--- src/rtl/fifo_pkg.sv ---
// Shared defaults and types for the synchronous FIFO slice.
// Pointer width and data type follow the default geometry.
package fifo_pkg;

    localparam int unsigned FIFO_DEPTH = 16;
    localparam int unsigned FIFO_WIDTH = 8;
    localparam int unsigned PTR_W      = $clog2(FIFO_DEPTH);

    typedef logic [FIFO_WIDTH-1:0] data_t;

endpackage

--- src/rtl/fifo_mem.sv ---
// DEPTH x WIDTH register array: synchronous write, registered read.
// Storage is never reset; only the read register clears.
module fifo_mem
    import fifo_pkg::*;
#(
    parameter int unsigned DEPTH = FIFO_DEPTH,
    parameter int unsigned WIDTH = FIFO_WIDTH,
    parameter int unsigned AW    = $clog2(DEPTH)
) (
    input  logic             clk,
    input  logic             rst,
    input  logic             wr_en,
    input  logic [AW-1:0]    wr_addr,
    input  logic [WIDTH-1:0] wr_data,
    input  logic             rd_en,
    input  logic [AW-1:0]    rd_addr,
    output logic [WIDTH-1:0] rd_data
);

    logic [WIDTH-1:0] mem [DEPTH];

    always_ff @(posedge clk) begin
        if (wr_en) begin
            mem[wr_addr] <= wr_data;
        end
    end

    // Read register holds its value whenever no read is accepted.
    always_ff @(posedge clk or negedge rst) begin
        if (!rst) begin
            rd_data <= '0;
        end else if (rd_en) begin
            rd_data <= mem[rd_addr];
        end
    end

endmodule

--- src/rtl/modport_fifo.sv ---
// Single-clock FIFO: pointers, occupancy count and error flags around fifo_mem.
// All outputs come from registers or are decoded from the registered count.
module modport_fifo
    import fifo_pkg::*;
#(
    parameter int unsigned DEPTH = FIFO_DEPTH,
    parameter int unsigned WIDTH = FIFO_WIDTH
) (
    input  logic             clk,
    input  logic             rst,
    input  logic             write_enable,
    input  logic             read_enable,
    input  logic [WIDTH-1:0] data_in,
    output logic [WIDTH-1:0] data_out,
    output logic             full,
    output logic             empty,
    output logic             overflow,
    output logic             underflow,
    output logic             overrun,
    output logic             underrun
);

    localparam int unsigned AW = $clog2(DEPTH);
    localparam int unsigned CW = AW + 1;
    localparam logic [CW-1:0] CNT_FULL = CW'(DEPTH);

    logic [AW-1:0] wr_ptr;
    logic [AW-1:0] rd_ptr;
    logic [CW-1:0] count;
    logic          wr_acc;
    logic          rd_acc;

    assign full  = (count == CNT_FULL);
    assign empty = (count == '0);

    // A full FIFO is never empty, so a concurrent read always frees the slot.
    always_comb begin
        wr_acc = write_enable && (!full || read_enable);
        rd_acc = read_enable && !empty;
    end

    always_ff @(posedge clk or negedge rst) begin
        if (!rst) begin
            wr_ptr <= '0;
            rd_ptr <= '0;
            count  <= '0;
        end else begin
            if (wr_acc) begin
                wr_ptr <= wr_ptr + AW'(1);
            end
            if (rd_acc) begin
                rd_ptr <= rd_ptr + AW'(1);
            end
            case ({wr_acc, rd_acc})
                2'b10:   count <= count + CW'(1);
                2'b01:   count <= count - CW'(1);
                default: count <= count;
            endcase
        end
    end

    always_ff @(posedge clk or negedge rst) begin
        if (!rst) begin
            overflow  <= 1'b0;
            underflow <= 1'b0;
            overrun   <= 1'b0;
            underrun  <= 1'b0;
        end else begin
            overflow  <= write_enable && !wr_acc;
            underflow <= read_enable && !rd_acc;
            overrun   <= overrun  || (write_enable && !wr_acc);
            underrun  <= underrun || (read_enable && !rd_acc);
        end
    end

    fifo_mem #(
        .DEPTH (DEPTH),
        .WIDTH (WIDTH),
        .AW    (AW)
    ) u_mem (
        .clk     (clk),
        .rst     (rst),
        .wr_en   (wr_acc),
        .wr_addr (wr_ptr),
        .wr_data (data_in),
        .rd_en   (rd_acc),
        .rd_addr (rd_ptr),
        .rd_data (data_out)
    );

endmodule

--- config.mk ---
export PLATFORM = asap7
export DESIGN_NAME = modport_fifo
export DESIGN_NICKNAME = d
export VERILOG_FILES = /design/src/rtl/fifo_pkg.sv /design/src/rtl/fifo_mem.sv /design/src/rtl/modport_fifo.sv
export SDC_FILE = /design/constraint.sdc
export NUM_CORES = 1
export LEC_CHECK = 0
export ABC_AREA = 1
export BUFFER_PORTS_ARGS = -buffer_cell BUFx2_ASAP7_75t_R
export CAP_MARGIN = 15
export CORE_ASPECT_RATIO = 0.5
export CORE_MARGIN = 2
export CORE_UTILIZATION = 57
export CORNER = WC
export DETAILED_ROUTE_END_ITERATION = 12
export GPL_TIMING_DRIVEN = 1
export PLACE_DENSITY = 0.81
export SYNTH_ARGS = -nofsm -noshare
export SYNTH_HDL_FRONTEND = slang
export SYNTH_HIERARCHICAL = 1
export SYNTH_MINIMUM_KEEP_SIZE = 0
export SYNTH_SLANG_ARGS = --single-unit
--- constraint.sdc ---
# times in ps, capacitances in fF
create_clock -name clk -period 1610 [get_ports clk]
set_clock_uncertainty 10 [all_clocks]
set_input_delay 161 -clock clk [delete_from_list [all_inputs] [get_ports clk]]
set_output_delay 161 -clock clk [all_outputs]
set_load 1 [all_outputs]
--- asap7_excerpts/config.mk ---
# Some lines of asap7/config.mk
# The design's config.mk overrides what is set with ?=.
export DONT_USE_CELLS          = *x1p*_ASAP7* *xp*_ASAP7*
export DONT_USE_CELLS          += SDF* ICG*
export IO_PLACER_H             ?= M4
export IO_PLACER_V             ?= M5
export MIN_ROUTING_LAYER       ?= M2
export MIN_CLK_ROUTING_LAYER   ?= M4
export MAX_ROUTING_LAYER       ?= M7
--- asap7_excerpts/tech.lef ---
# Some lines of asap7/lef/asap7_tech_1x_201209.lef
LAYER M1
  TYPE ROUTING ;
  DIRECTION VERTICAL ;
  PITCH 0.036 ;
  WIDTH 0.018 ;
END M1
LAYER M2
  TYPE ROUTING ;
  DIRECTION HORIZONTAL ;
  WIDTH 0.018 ;
  PITCH 0.045 0.036 ;
END M2
LAYER M3
  TYPE ROUTING ;
  DIRECTION VERTICAL ;
  PITCH 0.036 ;
  WIDTH 0.018 ;
END M3
LAYER M4
  TYPE ROUTING ;
  DIRECTION HORIZONTAL ;
  PITCH 0.048 ;
  WIDTH 0.024 ;
END M4
LAYER M5
  TYPE ROUTING ;
  DIRECTION VERTICAL ;
  PITCH 0.048 ;
  WIDTH 0.024 ;
END M5
LAYER M6
  TYPE ROUTING ;
  DIRECTION HORIZONTAL ;
  PITCH 0.064 ;
  WIDTH 0.032 ;
END M6
LAYER M7
  TYPE ROUTING ;
  DIRECTION VERTICAL ;
  PITCH 0.064 ;
  WIDTH 0.032 ;
  TYPE ROUTING ;
  DIRECTION VERTICAL ;
END M7
# Some lines of asap7/lef/asap7sc7p5t_28_R_1x_220121a.lef
SITE asap7sc7p5t
  CLASS CORE ;
  SIZE 0.054 BY 0.270 ;
END asap7sc7p5t
--- asap7_excerpts/setRC.tcl ---
# Some lines of asap7/setRC.tcl
# Resistance in kohm and capacitance in fF, per um of wire. Final timing uses extracted values instead.
set_layer_rc -layer M2 -resistance 4.62311E-02 -capacitance 1.84542E-01
set_layer_rc -layer M3 -resistance 3.63251E-02 -capacitance 1.53955E-01
set_layer_rc -layer M4 -resistance 2.03083E-02 -capacitance 1.89434E-01
set_layer_rc -layer M5 -resistance 1.93005E-02 -capacitance 1.71593E-01
set_layer_rc -layer M6 -resistance 1.18619E-02 -capacitance 1.76146E-01
set_layer_rc -layer M7 -resistance 1.25311E-02 -capacitance 1.47030E-01
set_wire_rc -signal -resistance 3.23151E-02 -capacitance 1.73323E-01
set_wire_rc -clock -resistance 5.13971E-02 -capacitance 1.44549E-01
--- asap7_excerpts/cells.lib ---
/* An excerpt, not the whole library; the values are those that the flow read. Cells: for some kinds
   of gate, the type with the most instances after synthesis of the first run. It also covers part
   of the worst setup path after layout of the first run. Some of that path's arcs have their delay
   table, with only the index points near the path's slews and loads. Of an arc's conditions, only
   those that set its delay on the path are kept. All files have the units and conditions of the
   first. Other cells, attributes and tables are omitted. */
/* asap7/lib/NLDM/asap7sc7p5t_AO_RVT_SS_nldm_211120.lib.gz */
library (asap7sc7p5t_AO_RVT_SS_nldm_211120) {
  delay_model : table_lookup;
  capacitive_load_unit (1,ff);
  leakage_power_unit : "1pW";
  time_unit : "1ps";
  voltage_unit : "1V";
  input_threshold_pct_fall : 50;
  input_threshold_pct_rise : 50;
  nom_temperature : 100;
  nom_voltage : 0.63;
  output_threshold_pct_fall : 50;
  output_threshold_pct_rise : 50;
  slew_lower_threshold_pct_fall : 10;
  slew_lower_threshold_pct_rise : 10;
  slew_upper_threshold_pct_fall : 90;
  slew_upper_threshold_pct_rise : 90;
  operating_conditions (PVT_0P63V_100C) {
    process : 1;
    temperature : 100;
    voltage : 0.63;
  }
  lu_table_template (delay_template_7x7_x1) {
    variable_1 : input_net_transition;
    variable_2 : total_output_net_capacitance;
  }
  cell (AOI21x1_ASAP7_75t_R) {
    area : 0.11664;
    leakage_power () {
      value : 1808.77;
    }
    pin (Y) {
      direction : output;
      function : "(!A1 * !B) + (!A2 * !B)";
      timing () {
        related_pin : "A1";
        timing_sense : negative_unate;
        timing_type : combinational;
        cell_fall (delay_template_7x7_x1) {
          index_1 ("20, 40");
          index_2 ("0.72, 1.44");
          values ( \
            "15.9777, 19.2885", \
            "21.0085, 25.3524" \
          );
        }
      }
    }
    pin (A1) {
      direction : input;
      capacitance : 1.02945;
    }
    pin (A2) {
      direction : input;
      capacitance : 0.885352;
    }
    pin (B) {
      direction : input;
      capacitance : 1.06635;
    }
  }
}
/* asap7/lib/NLDM/asap7sc7p5t_INVBUF_RVT_SS_nldm_220122.lib.gz */
library (asap7sc7p5t_INVBUF_RVT_SS_nldm_211120) {
  lu_table_template (delay_template_7x7_x1) {
    variable_1 : input_net_transition;
    variable_2 : total_output_net_capacitance;
  }
  cell (INVx1_ASAP7_75t_R) {
    area : 0.04374;
    leakage_power () {
      value : 707.158;
    }
    pin (Y) {
      direction : output;
      function : "!A";
      timing () {
        related_pin : "A";
        timing_sense : negative_unate;
        timing_type : combinational;
        cell_rise (delay_template_7x7_x1) {
          index_1 ("20, 40, 80");
          index_2 ("0.72, 1.44, 2.88, 5.76");
          values ( \
            "15.21, 20.0288, 29.3156, 47.7034", \
            "20.1677, 26.8262, 36.9058, 55.3468", \
            "26.7299, 36.0015, 49.924, 70.5385" \
          );
        }
      }
    }
    pin (A) {
      direction : input;
      capacitance : 0.578766;
    }
  }
}
/* asap7/lib/NLDM/asap7sc7p5t_OA_RVT_SS_nldm_211120.lib.gz */
library (asap7sc7p5t_OA_RVT_SS_nldm_211120) {
  cell (OAI21x1_ASAP7_75t_R) {
    area : 0.11664;
    leakage_power () {
      value : 1909.21;
    }
    pin (Y) {
      direction : output;
      function : "(!A1 * !A2) + (!B)";
    }
    pin (A1) {
      direction : input;
      capacitance : 1.02824;
    }
    pin (A2) {
      direction : input;
      capacitance : 0.874367;
    }
    pin (B) {
      direction : input;
      capacitance : 1.16756;
    }
  }
}
/* asap7/lib/NLDM/asap7sc7p5t_SEQ_RVT_SS_nldm_220123.lib */
library (asap7sc7p5t_SEQ_RVT_SS_nldm_220123) {
  cell (DFFHQNx1_ASAP7_75t_R) {
    area : 0.2916;
    leakage_power () {
      value : 3148.24;
    }
    pin (QN) {
      direction : output;
      function : "IQN";
    }
    pin (CLK) {
      direction : input;
      capacitance : 0.446638;
    }
    pin (D) {
      direction : input;
      capacitance : 0.524726;
    }
    ff (IQN,IQNN) {
      clocked_on : "CLK";
      next_state : "!D";
    }
  }
}
/* asap7/lib/NLDM/asap7sc7p5t_SIMPLE_RVT_SS_nldm_211120.lib.gz */
library (asap7sc7p5t_SIMPLE_RVT_SS_nldm_211120) {
  lu_table_template (delay_template_7x7_x1) {
    variable_1 : input_net_transition;
    variable_2 : total_output_net_capacitance;
  }
  cell (FAx1_ASAP7_75t_R) {
    area : 0.20412;
    pin (CON) {
      direction : output;
      function : "(!A * !B) + (!A * !CI) + (!B * !CI)";
      timing () {
        related_pin : "B";
        timing_sense : negative_unate;
        timing_type : combinational;
        when : "(A * !CI)";
        cell_fall (delay_template_7x7_x1) {
          index_1 ("20, 40, 80");
          index_2 ("1.44, 2.88, 5.76");
          values ( \
            "33.797, 46.5615, 71.9122", \
            "40.5601, 53.4669, 78.4952", \
            "53.2477, 67.4254, 92.7212" \
          );
        }
      }
    }
    pin (SN) {
      direction : output;
      function : "(A * B * !CI) + (A * !B * CI) + (!A * B * CI) + (!A * !B * !CI)";
    }
    pin (A) {
      direction : input;
      capacitance : 1.68142;
    }
    pin (B) {
      direction : input;
      capacitance : 1.83977;
    }
    pin (CI) {
      direction : input;
      capacitance : 1.3961;
    }
  }
  cell (NOR2x1_ASAP7_75t_R) {
    area : 0.08748;
    leakage_power () {
      value : 1352.53;
    }
    pin (Y) {
      direction : output;
      function : "(!A * !B)";
    }
    pin (A) {
      direction : input;
      capacitance : 0.940205;
    }
    pin (B) {
      direction : input;
      capacitance : 0.955654;
    }
  }
  cell (NOR2x2_ASAP7_75t_R) {
    area : 0.1458;
    pin (Y) {
      direction : output;
      function : "(!A * !B)";
      timing () {
        related_pin : "B";
        timing_sense : negative_unate;
        timing_type : combinational;
        cell_fall (delay_template_7x7_x1) {
          index_1 ("40, 80");
          index_2 ("2.88, 5.76");
          values ( \
            "25.9905, 34.0992", \
            "35.3628, 46.5631" \
          );
        }
      }
    }
    pin (A) {
      direction : input;
      capacitance : 1.81013;
    }
    pin (B) {
      direction : input;
      capacitance : 1.92722;
    }
  }
}
# Cells and area after synthesis of the first run, for the excerpt's cell types
[synth_cell_usage]
columns = ["cell_type", "n", "area_um2"]
rows = [
  ["DFFHQNx1", 128, 37.325],
  ["INVx1", 106, 4.636],
  ["OAI21x1", 101, 11.781],
  ["NOR2x1", 100, 8.748],
  ["AOI21x1", 92, 10.731],
  ["FAx1", 2, 0.408],
  ["NOR2x2", 1, 0.146],
  ["other types (25)", 366, 46.452],
  ["total", 896, 120.227],
]

# Slew, load and delay along the final worst setup path of the first run
# With extracted wires. A load is pins plus wire; the timer also models wire resistance, so a delay can differ from the table's value at that load.
[layout_launch]
path_kind = "reg2reg"
launch_clk_at_ps = 124.7
[layout_path_arcs]
columns = ["cell_type", "arc", "edges", "input_wire_delay_ps", "in_slew_ps", "fanout", "load_cap_fF", "cell_delay_ps"]
rows = [
  ["DFFASRHQNx1", "CLK -> QN", "rise -> fall", 0.0, 22.9, 3, 4.02, 118.3],
  ["NAND2x2", "A -> Y", "fall -> rise", 0.5, 73.3, 2, 4.40, 48.0],
  ["NOR2x2", "B -> Y", "rise -> fall", 0.3, 55.2, 4, 3.18, 30.4],
  ["AOI21x1", "A2 -> Y", "fall -> rise", 0.2, 33.7, 1, 0.56, 20.4],
  ["BUFx2", "A -> Y", "rise -> rise", 0.0, 32.6, 17, 20.46, 93.6],
  ["AND2x2", "B -> Y", "rise -> rise", 1.3, 160.6, 2, 2.91, 67.2],
  ["FAx1", "CI -> CON", "rise -> fall", 0.1, 32.5, 1, 0.63, 28.3],
  ["INVx1", "A -> Y", "fall -> rise", 0.0, 39.1, 3, 3.43, 40.0],
  ["FAx1", "B -> CON", "rise -> fall", 0.2, 57.4, 2, 1.95, 50.8],
  ["INVx1", "A -> Y", "fall -> rise", 0.1, 60.2, 2, 2.33, 38.9],
  ["AOI21x1", "B -> Y", "rise -> fall", 0.1, 48.7, 2, 1.92, 27.6],
  ["INVx1", "A -> Y", "fall -> rise", 0.1, 49.5, 1, 1.06, 25.2],
  ["AOI21x1", "A1 -> Y", "rise -> fall", 0.0, 29.2, 1, 1.11, 20.3],
  ["NOR2x1", "A -> Y", "fall -> rise", 0.1, 24.1, 1, 0.69, 19.0],
]
[layout_capture]
arrival_ps = 756.0
required_ps = 1691.8
slack_ps = 935.7

==> impl_metrics.yaml, run 1 <==
sta:
  slew_violations: 0
  final_critical_path_setup_slack_ps: 936
  fmax_ghz: 1.48
  setup_failing_eps_final: 0
  worst-slew-pin-transition_ps: 272
  layout_min_cycle_time_ps: 674
  timing.slew.headroom_pct: 15.1
  final.setup.tns_ps: 0
  rsz0062_at_grt: "false"
  final_min_period_over_clock_period_pct: 41.9
  final_hold_violations: 0
synth:
  ys.warnings.count: 33
  ys_seq_area_share_pct: 38.9
  post_synth_main_area_contributors: "DFFHQNx1_ASAP7_75t_R (31%), OAI21x1_ASAP7_75t_R (9.8%), AOI21x1_ASAP7_75t_R (8.9%)"
  synth_area_sq_um: 120
  synthMostInstantiatedCell: "DFFHQNx1_ASAP7_75t_R"
  syn-instance-count: 896
  netlist-cell-type-count: 32
  synth-async-reset-ratio_pct: 16.3
  synth_commonest_cells: "DFFHQNx1_ASAP7_75t_R (128), INVx1_ASAP7_75t_R (106), OAI21x1_ASAP7_75t_R (101), NOR2x1_ASAP7_75t_R (100)"
  synth_top_flop_cell: "DFFHQNx1_ASAP7_75t_R"
  synth.top_cell.area_share_pct: 31.0
  synth_top_area_cell: "DFFHQNx1_ASAP7_75t_R"
  ys_ff_latch: 153
  synth.avg_cell_area_sq_um: 0.134
global_route:
  grt_pass1_wl_microns: 3420
  grt_start_max_net_pins: 70
  grt_overflow_total: 0
  via_count_of_the_first_global_routing_pass: 6621
  gr-usage-all-layers_pct: 7.52
final_layout:
  finish.instance_area_sq_um: 122
  post_route_cells_drive_above_1_share_pct: 15.6
  area_growth_from_synthesis_to_layout_pct: 1.61
  nNetsFinal: 919
  postLayoutCoreUtil_pct: 59.8
  layout.filler_cells: 963
  insertedDiodeCount: 0
placement:
  placedInstanceArea_sq_um: 116
  gpl.final_weighted_congestion: 0.551
  detailedPlace.worstSlack_ps: 913
  numPortBuffers: 25
  detailed_place_hpwl_microns: 1440
die:
  pin_count: 26
  die-width_microns: 24.5
  dieHeight_microns: 14.3
  rows: 37
  start_util_pct: 58.8
  floorplan.core_area_sq_um: 204
  dieArea_sq_um: 350
worst_setup_path:
  worst-path-max-fanout: 17
  r2r_end: "count[3]$_DFFE_PN0P_"
  worstSetupEndpoint: "count[3]$_DFFE_PN0P_"
  criticalPathCategory: "reg2reg"
  worstPathRequired_ps: 1692
  cp-end-kind: "register"
  cp_data_arrival_time_ps: 756
  timing.rr.start: "count[0]$_DFFE_PN0P_"
  critical_path_launch_point: "count[0]$_DFFE_PN0P_"
  r2r_setup_slack_ps: 936
  worst_setup_path_start_kind: "register"
  r2r_cells: 13
cts:
  cts_hold_repair.buffers: 0
  cts.reportedPaths.clkPinSlew_ps: 25
  cts_root_buf: "BUFx4_ASAP7_75t_R"
  tritoncts_num_sinks: 153
  latest_clock_arrival_within_the_worst_skew_pair_ps: 126
  cts_tree: "built"
  cts_made_buffers: 17
  cts_max_path_buffers: 2
  postCtsResizedCells: 0
  post_cts.repair.setup_buffers: 0
  htree_num_levels: 4
detailed_routing:
  routed-via-count: 7254
  post_drt_via_cell_ratio: 7.31
  initialDrtViolationCount: 126
  drt_drc_violations_left: 0
  antenna_left: 0
  drt_pass_1_iters: 3
  routed_wirelength_microns: 2150
  wire_per_inst_microns: 2.16
pwr:
  total_power_w: 0.000533
  power.density_nw_per_um2: 4360
  leakage_power_nw: 1210
  vdd_drop_max_mv: 1.77
worst_hold_path:
  timing.hold.worst.class: "in2reg"
  timing.hold.worst.start: "read_enable"
status:
  status: "complete, no violations"
run:
  drv.max_cap_violation_count: 0
[critical path, stage by stage (launching register included)]
cell and delay, ps:
DFFASRHQNx1_ASAP7_75t_R 118, NAND2x2_ASAP7_75t_R 48, NOR2x2_ASAP7_75t_R 30, AOI21x1_ASAP7_75t_R 20
BUFx2_ASAP7_75t_R 94, AND2x2_ASAP7_75t_R 67, FAx1_ASAP7_75t_R 28, INVx1_ASAP7_75t_R 40
FAx1_ASAP7_75t_R 51, INVx1_ASAP7_75t_R 39, AOI21x1_ASAP7_75t_R 28, INVx1_ASAP7_75t_R 25
AOI21x1_ASAP7_75t_R 20, NOR2x1_ASAP7_75t_R 19
[area by class of cell]
class                   instances  area (sq um)  share of cell area, %
clock inverters                 6         0.525                  0.430
clock buffers                  26          5.28                   4.32
tie cells                      25          1.09                  0.895
inverters                     115          5.29                   4.33
flip-flops and latches        153          46.8                   38.3
repair buffers                 39          2.92                   2.39
multi-input cells             554          58.1                   47.6
well taps                      74          2.16                   1.77
[report_power, final]
part / switching, W / total, W / internal [W]
registers: 0.0000263 / 0.000196 / 0.000169
clock network: 0.0000350 / 0.0000898 / 0.0000546
logic: 0.000145 / 0.000247 / 0.000101
total: 0.000207 / 0.000533 / 0.000325
[registers in the layout, indices dropped and copies added, names as in the netlist]
register	flops
u_mem/rd_data	8
count	5
wr_ptr	4
rd_ptr	4
overflow	1
underflow	1
u_mem/mem	128
underrun	1
overrun	1
[how the worst min path moves through the flow]
stage | end | slack (ps) | cells past startpoint
floorplan | u_mem/mem[11][2]$_DFFE_PP_ | 70 | 1
global placement | u_mem/mem[11][3]$_DFFE_PP_ | 72 | 1
detailed placement | u_mem/mem[15][3]$_DFFE_PP_ | 73 | 1
CTS | underflow$_DFF_PN0_ | 52 | 2
global route | underflow$_DFF_PN0_ | 47 | 2
finish | underflow$_DFF_PN0_ | 57 | 2
[kinds of logic after synthesis]
group           after synthesis  synth area share (%)
compound gates              285                  26.7
xor+xnor                     10                  1.35
fa+ha+maj                     2                 0.340
buf+inv                     187                  12.7
flops                       153                  38.9
other cells                   2                0.0728
simple gates                257                  19.9
[per-stage QoR]
step	instances	hold slack [ps]
floorplan	919	70.2
CTS	992	51.7
finish	992	56.6
global placement	960	71.8
global route	992	47.1
detailed placement	960	72.9
[per-layer routing]
metal  up-vias  track usage [%]  share of wire [%]  routed length (microns)
M7           -                0                  0                        0
M6           0                0                  0                        0
M5           0             1.64                1.7                       37
M4          39             2.18                9.9                      212
M3         411             15.2                 49                     1060
M2        3979             17.5                 39                      841
M1        2825                -                  -                        -
[cells in the final DEF (no fill, tap or decap), types with 3 or more instances in the layout]
master                   instances
TIEHIx1_ASAP7_75t_R             25
XOR2x2_ASAP7_75t_R               9
BUFx10_ASAP7_75t_R              19
INVx2_ASAP7_75t_R                8
NAND2x2_ASAP7_75t_R             18
BUFx4f_ASAP7_75t_R               3
BUFx2_ASAP7_75t_R               39
OR2x2_ASAP7_75t_R               17
INVx1_ASAP7_75t_R              103
DFFHQNx1_ASAP7_75t_R           128
OA21x2_ASAP7_75t_R              10
INVx3_ASAP7_75t_R                5
AOI21x1_ASAP7_75t_R             92
NOR2x1_ASAP7_75t_R             100
AOI211x1_ASAP7_75t_R            16
NAND2x1_ASAP7_75t_R             92
AO21x1_ASAP7_75t_R              66
DFFASRHQNx1_ASAP7_75t_R         25
AND3x1_ASAP7_75t_R              12
OR3x1_ASAP7_75t_R               10
OAI21x1_ASAP7_75t_R            101
INVx5_ASAP7_75t_R                3
Power figures use the tool's default switching activity.
==> run 2, diff against run 1 <==
--- a/config.mk
+++ b/config.mk
@@ -5,16 +5,16 @@
 export SDC_FILE = /design/constraint.sdc
 export NUM_CORES = 1
 export LEC_CHECK = 0
-export ABC_AREA = 1
+export ABC_AREA = 0
 export BUFFER_PORTS_ARGS = -buffer_cell BUFx2_ASAP7_75t_R
 export CAP_MARGIN = 15
 export CORE_ASPECT_RATIO = 0.5
 export CORE_MARGIN = 2
-export CORE_UTILIZATION = 57
+export CORE_UTILIZATION = 56
 export CORNER = WC
 export DETAILED_ROUTE_END_ITERATION = 12
 export GPL_TIMING_DRIVEN = 1
-export PLACE_DENSITY = 0.81
+export PLACE_DENSITY = 0.83
 export SYNTH_ARGS = -nofsm -noshare
 export SYNTH_HDL_FRONTEND = slang
 export SYNTH_HIERARCHICAL = 1
==> constraint.sdc (replaced) <==
# times in ps, capacitances in fF
create_clock -name clk -period 594 [get_ports clk]
set_clock_uncertainty 10 [all_clocks]
set_input_delay 59.4 -clock clk [delete_from_list [all_inputs] [get_ports clk]]
set_output_delay 59.4 -clock clk [all_outputs]
set_load 1 [all_outputs]
==> impl_metrics.yaml, run 2 <==
final_layout:
  largest-register: "u_mem/mem"
  nNetsFinal: 867
  area_growth_from_synthesis_to_layout_pct: 5.85
  layout.cells.most_common: "NAND2x1_ASAP7_75t_R"
  layout_top_registers: "u_mem/mem x128, u_mem/rd_data x8, count x5"
  post_route_cells_drive_above_1_share_pct: 28.0
  layout.filler_cells: 863
  mostFrequentLayoutCells: "NAND2x1_ASAP7_75t_R (135), DFFHQNx1_ASAP7_75t_R (128), AO21x1_ASAP7_75t_R (93), INVx1_ASAP7_75t_R (81), NOR2x1_ASAP7_75t_R (76)"
  largest_register_ff_count: 128
  insertedDiodeCount: 0
cts:
  post_cts.repair.setup_buffers: 0
  htree_num_levels: 4
  cts_max_path_buffers: 2
  cts_made_buffers: 17
  cts_tree: "built"
  tritoncts_num_sinks: 153
  cts_root_buf: "BUFx4_ASAP7_75t_R"
  latest_clock_arrival_within_the_worst_skew_pair_ps: 125
  cts.reportedPaths.clkPinSlew_ps: 24
synth:
  synth_commonest_cells: "NAND2x1_ASAP7_75t_R (135), DFFHQNx1_ASAP7_75t_R (128), AO21x1_ASAP7_75t_R (93), INVx1_ASAP7_75t_R (82), NOR2x1_ASAP7_75t_R (77)"
  ys_ff_latch: 153
  post_synth_main_area_contributors: "DFFHQNx1_ASAP7_75t_R (35%), NAND2x1_ASAP7_75t_R (11%), DFFASRHQNx1_ASAP7_75t_R (8.9%)"
  netlist-cell-type-count: 34
  synth_top_area_cell: "DFFHQNx1_ASAP7_75t_R"
  synth.avg_cell_area_sq_um: 0.131
  ys_seq_area_share_pct: 43.8
  synth-async-reset-ratio_pct: 16.3
  synth.top_cell.area_share_pct: 34.9
  ys.warnings.count: 33
  synth_area_sq_um: 107
  synthMostInstantiatedCell: "NAND2x1_ASAP7_75t_R"
  synth_top_flop_cell: "DFFHQNx1_ASAP7_75t_R"
  syn-instance-count: 818
worst_setup_path:
  timing.rr.start: "count[2]$_DFFE_PN0P_"
  worstPathRequired_ps: 696
  worst_setup_path_start_kind: "register"
  cp-end-kind: "register"
  crit_path_cell_trace: "AND5x1, OR2x2, NOR2x2, FAx1, INVx1, FAx1, INVx1, OR4x1, AND4x1, OR5x1"
  critical_path_launch_point: "count[2]$_DFFE_PN0P_"
  worst-path-buf-inv: 2
  cpMaxStageDelayCell: "DFFASRHQNx1_ASAP7_75t_R"
  timing.critical_path.max_delay_family: "simple AND/OR/NAND/NOR gates"
  cp_data_arrival_time_ps: 679
  worst-path-max-fanout: 4
  timing.critical_path.slowest_cell_delay_ps: 89
  criticalPathCategory: "reg2reg"
global_route:
  grt_start_max_net_pins: 34
  grt_pass1_wl_microns: 3260
  via_count_of_the_first_global_routing_pass: 6361
  gr-usage-all-layers_pct: 7.63
  grt_overflow_total: 0
pwr:
  netSwitchingFraction_pct: 33.4
  clkPwrFrac_pct: 16.3
  switchingPower_w: 0.000447
  cellInternalPower_w: 0.000891
  power_frac_comb_pct: 42.3
  leakage_power_nw: 1180
  vdd_drop_max_mv: 3.81
  power.density_nw_per_um2: 11800
  share_seq_of_total_power_pct: 41.3
detailed_routing:
  wire_per_inst_microns: 2.19
  post_drt_via_cell_ratio: 7.68
  initialDrtViolationCount: 394
  antenna_left: 0
  drt_pass_1_iters: 4
  routed-via-count: 7182
  drt_drc_violations_left: 0
  routed_wirelength_microns: 2050
die:
  dieHeight_microns: 13.8
  die-width_microns: 23.5
  rows: 35
  pin_count: 26
  start_util_pct: 58.2
  dieArea_sq_um: 324
  floorplan.core_area_sq_um: 184
worst_hold_path:
  timing.hold.worst.start: "data_in[3]"
  timing.hold.worst.class: "in2reg"
sta:
  fmax_ghz: 1.73
  layout_min_cycle_time_ps: 577
  final.setup.tns_ps: 0
  final_hold_violations: 0
  setup_failing_eps_final: 0
  final_critical_path_setup_slack_ps: 17.4
  timing.slew.headroom_pct: 40.0
  slew_violations: 0
  rsz0062_at_grt: "false"
  final_min_period_over_clock_period_pct: 97.1
  worst-slew-pin-transition_ps: 192
placement:
  detailedPlace.worstSlack_ps: 19.9
  gpl.final_weighted_congestion: 0.557
  numPortBuffers: 25
  detailed_place_hpwl_microns: 1350
status:
  status: "complete, no violations"
run:
  drv.max_cap_violation_count: 0
[run 2: cell type report]
class | count | area (sq um) | area share [%]
Tie cell | 25 | 1.09 | 0.967
Sequential cell | 153 | 46.8 | 41.4
Timing Repair Buffer | 62 | 4.83 | 4.27
Multi-Input combinational cell | 509 | 49.4 | 43.6
Clock inverter | 8 | 0.700 | 0.619
Clock buffer | 23 | 4.43 | 3.92
Inverter | 85 | 3.85 | 3.40
Tap cell | 70 | 2.04 | 1.80
[run 2: kinds of logic (layout without fill, tap and decap cells)]
logic type      Yosys count  count (layout)  share of synthesized area, %
xor+xnor                  8               8                          1.23
other cells               2              25                        0.0819
simple gates            275             275                          23.1
flops                   153             153                          43.8
compound gates          224             224                          21.5
buf+inv                 154             178                          9.98
fa+ha+maj                 2               2                         0.382
[run 2: routing by layer]
layer	routed length, microns	GRT usage [%]
M4	239	1.52
M7	0	0
M3	983	15.2
M5	39	1.71
M6	0	0
M2	787	18.6
[run 2: power groups by stage]
stage	Clock (W)	Sequential [W]	Combinational, W
3_3_place_gp	0	0.000559	0.000548
4_1_cts	0.000219	0.000553	0.000562
5_1_grt	0.000227	0.000560	0.000593
6_report	0.000219	0.000554	0.000567
3_5_place_dp	0	0.000560	0.000557
2_1_floorplan	0	0.000555	0.000537
[run 2: metrics by stage]
stage / utilization [%] / cell area [sq um] / std cells / total power [W] / hold WS, ps
3_5_place_dp: 58.4 / 107 / 895 / 0.00112 / 87.0
3_3_place_gp: 58.4 / 107 / 895 / 0.00111 / 86.7
6_report: 61.6 / 113 / 935 / 0.00134 / 4.63
5_1_grt: 61.6 / 113 / 935 / 0.00138 / 0.472
4_1_cts: 61.5 / 113 / 933 / 0.00133 / 0.193
2_1_floorplan: - / 108 / 841 / 0.00109 / 21.2
[run 2: final timing paths]
check                                               end  slack, ps  cells past startpoint
max                                count[3]$_DFFE_PN0P_         17                     10
max reg2reg                        count[3]$_DFFE_PN0P_         17                     10
min reg2reg                   u_mem/mem[0][1]$_DFFE_PP_         88                      2
min in group asynchronous          count[2]$_DFFE_PN0P_         23                      4
min                           u_mem/mem[4][3]$_DFFE_PP_          5                      2
max in group asynchronous  u_mem/rd_data[2]$_DFFE_PN0P_        498                      4
[run 2: timing repair]
| action | in CTS | in global routing |
|---|---|---|
| setup endpoints to repair | 0 | 1 |
| hold endpoints to repair | 39 | 7 |
| resized for setup | 0 | 0 |
| hold buffers | 7 | 2 |
==> run 3, diff against run 2 <==
--- a/config.mk
+++ b/config.mk
@@ -8,9 +8,11 @@
 export ABC_AREA = 0
 export BUFFER_PORTS_ARGS = -buffer_cell BUFx2_ASAP7_75t_R
 export CAP_MARGIN = 15
+export CELL_PAD_IN_SITES_DETAIL_PLACEMENT = 1
+export CELL_PAD_IN_SITES_GLOBAL_PLACEMENT = 1
 export CORE_ASPECT_RATIO = 0.5
 export CORE_MARGIN = 2
-export CORE_UTILIZATION = 56
+export CORE_UTILIZATION = 45
 export CORNER = WC
 export DETAILED_ROUTE_END_ITERATION = 12
 export GPL_TIMING_DRIVEN = 1
==> impl_metrics.yaml, run 3 (synthesized netlist as in run 2, its figures left out) <==
status:
  status: "complete, no violations"
die:
  floorplan.core_area_sq_um: 229
  die-width_microns: 25.8
  rows: 39
  start_util_pct: 46.7
  pin_count: 26
  dieHeight_microns: 14.9
  dieArea_sq_um: 384
cts:
  cts_made_buffers: 17
  cts_max_path_buffers: 2
  postCtsResizedCells: 0
  latest_clock_arrival_within_the_worst_skew_pair_ps: 113
  post_cts.repair.setup_buffers: 0
  cts_tree: "built"
  cts_root_buf: "BUFx8_ASAP7_75t_R"
  htree_num_levels: 4
  cts.reportedPaths.clkPinSlew_ps: 19
  tritoncts_num_sinks: 153
global_route:
  grt_pass1_wl_microns: 3440
  via_count_of_the_first_global_routing_pass: 6741
  grt_overflow_total: 0
  grt_start_max_net_pins: 34
  gr-usage-all-layers_pct: 6.84
sta:
  layout_min_cycle_time_ps: 571
  timing.slew.headroom_pct: 37.9
  rsz0062_at_grt: "false"
  setup_failing_eps_final: 0
  slew_violations: 0
  final_hold_violations: 0
  fmax_ghz: 1.75
  worst-slew-pin-transition_ps: 199
  fin_hold_ws_ps: 7.24
  final_min_period_over_clock_period_pct: 96.1
final_layout:
  finish.instance_area_sq_um: 116
  layout_top_registers: "u_mem/mem x128, u_mem/rd_data x8, count x5"
  nNetsFinal: 863
  post_route_cells_drive_above_1_share_pct: 27.7
  mostFrequentLayoutCells: "NAND2x1_ASAP7_75t_R (135), DFFHQNx1_ASAP7_75t_R (128), AO21x1_ASAP7_75t_R (93), INVx1_ASAP7_75t_R (81), NOR2x1_ASAP7_75t_R (76)"
  layout.filler_cells: 1477
  area_growth_from_synthesis_to_layout_pct: 8.17
  largest_register_ff_count: 128
  layout.cells.most_common: "NAND2x1_ASAP7_75t_R"
  largest-register: "u_mem/mem"
  insertedDiodeCount: 0
  final_cells: 940
pwr:
  power.density_nw_per_um2: 12400
  leakage_power_nw: 1240
  vdd_drop_max_mv: 3.69
worst_setup_path:
  timing.critical_path.slowest_cell_delay_ps: 92
  worst-path-max-fanout: 10
  worst_setup_path_start_kind: "register"
  crit_path_cell_trace: "BUFx2, AND4x2, NAND2x1, AND2x2, INVx1, OR3x1, OR3x1, BUFx2, NAND2x1, OA21x2"
  cp_data_arrival_time_ps: 649
  cp-end-kind: "register"
  cpMaxStageDelayCell: "DFFASRHQNx1_ASAP7_75t_R"
  criticalPathCategory: "reg2reg"
  worstPathRequired_ps: 672
placement:
  place_inst: 905
  gpl.final_weighted_congestion: 0.555
  detailed_place_hpwl_microns: 1470
  placedInstanceArea_sq_um: 108
  numPortBuffers: 25
run:
  drv.max_cap_violation_count: 0
detailed_routing:
  initialDrtViolationCount: 218
  routed_wirelength_microns: 2180
  post_drt_via_cell_ratio: 7.52
  drt_pass_1_iters: 4
  drt_drc_violations_left: 0
  routed-via-count: 7066
  wire_per_inst_microns: 2.32
  antenna_left: 0
worst_hold_path:
  timing.hold.worst.class: "in2reg"
run 3: cell types whose count changed in the layout (fill, tap and decap cells not counted), moves of 2 or more:
cell | before | now
BUFx10_ASAP7_75t_R | 17 | 1
BUFx16f_ASAP7_75t_R | 0 | 16
BUFx2_ASAP7_75t_R | 52 | 48
BUFx4f_ASAP7_75t_R | 3 | 0
BUFx8_ASAP7_75t_R | 0 | 4
INVx6_ASAP7_75t_R | 2 | 0
run 3: per-layer routing:
metal  routed length [microns]  global-route usage, %
M4                         164                   1.89
M5                          36                   1.40
M7                           0                      0
M6                           0                      0
M3                        1090                   14.2
M2                         888                   15.6
run 3: worst max-delay path, delay by kind of cell (launching register included):
| family | cells | cell delay (ps) |
|---|---|---|
| buffers and inverters | 3 | 124 |
| and+or+nand+nor | 6 | 282 |
| AOI/OAI and AO/OA | 1 | 34 |
| DFF | 1 | 92 |
run 3: cell type report:
class,count,area (sq um),area share [%]
Tap cell,78,2.27,1.97
Sequential cell,153,46.8,40.5
Clock inverter,8,0.627,0.542
Clock buffer,24,6.98,6.04
Timing Repair Buffer,58,4.59,3.97
Tie cell,25,1.09,0.946
Inverter,85,3.85,3.33
Multi-Input combinational cell,509,49.4,42.7
run 3: through the flow:
step                      TNS [ps]  util [%]  worst slack, ps  power (W)
final                            0      50.6             23.0    0.00143
after floorplan              -36.4         -            -24.0    0.00109
after global placement           0      47.1             35.8    0.00111
after global routing             0      50.6            0.740    0.00148
after detailed placement         0      47.1             25.3    0.00112
after CTS                        0      50.6             21.1    0.00143
run 3: final timing paths:
path / startpoint / end / slack (ps) / cells after the start
worst max-delay path: count[0]$_DFFE_PN0P_ / u_mem/mem[4][1]$_DFFE_PP_ / 23 / 10
worst min-delay path: read_enable / overflow$_DFF_PN0_ / 7 / 4
worst max register to register: count[0]$_DFFE_PN0P_ / u_mem/mem[4][1]$_DFFE_PP_ / 23 / 10
worst min register to register: u_mem/mem[0][1]$_DFFE_PP_ / u_mem/mem[0][1]$_DFFE_PP_ / 88 / 2
max in group asynchronous: rst / u_mem/rd_data[1]$_DFFE_PN0P_ / 503 / 3
min in group asynchronous: rst / count[1]$_DFFE_PN0P_ / 19 / 3
run 3: where the power goes:
part | internal, W | leakage [nW] | switching, W
clock | 0.000201 | 161 | 0.000105
sequential | 0.000468 | 469 | 0.0000874
combinational | 0.000300 | 612 | 0.000265
total | 0.000969 | 1240 | 0.000458
run 3: repair_timing:
item	in CTS	in global routing
hold endpoints to repair	26	0
hold buffers	3	0
endpoints found under the setup margin	0	0
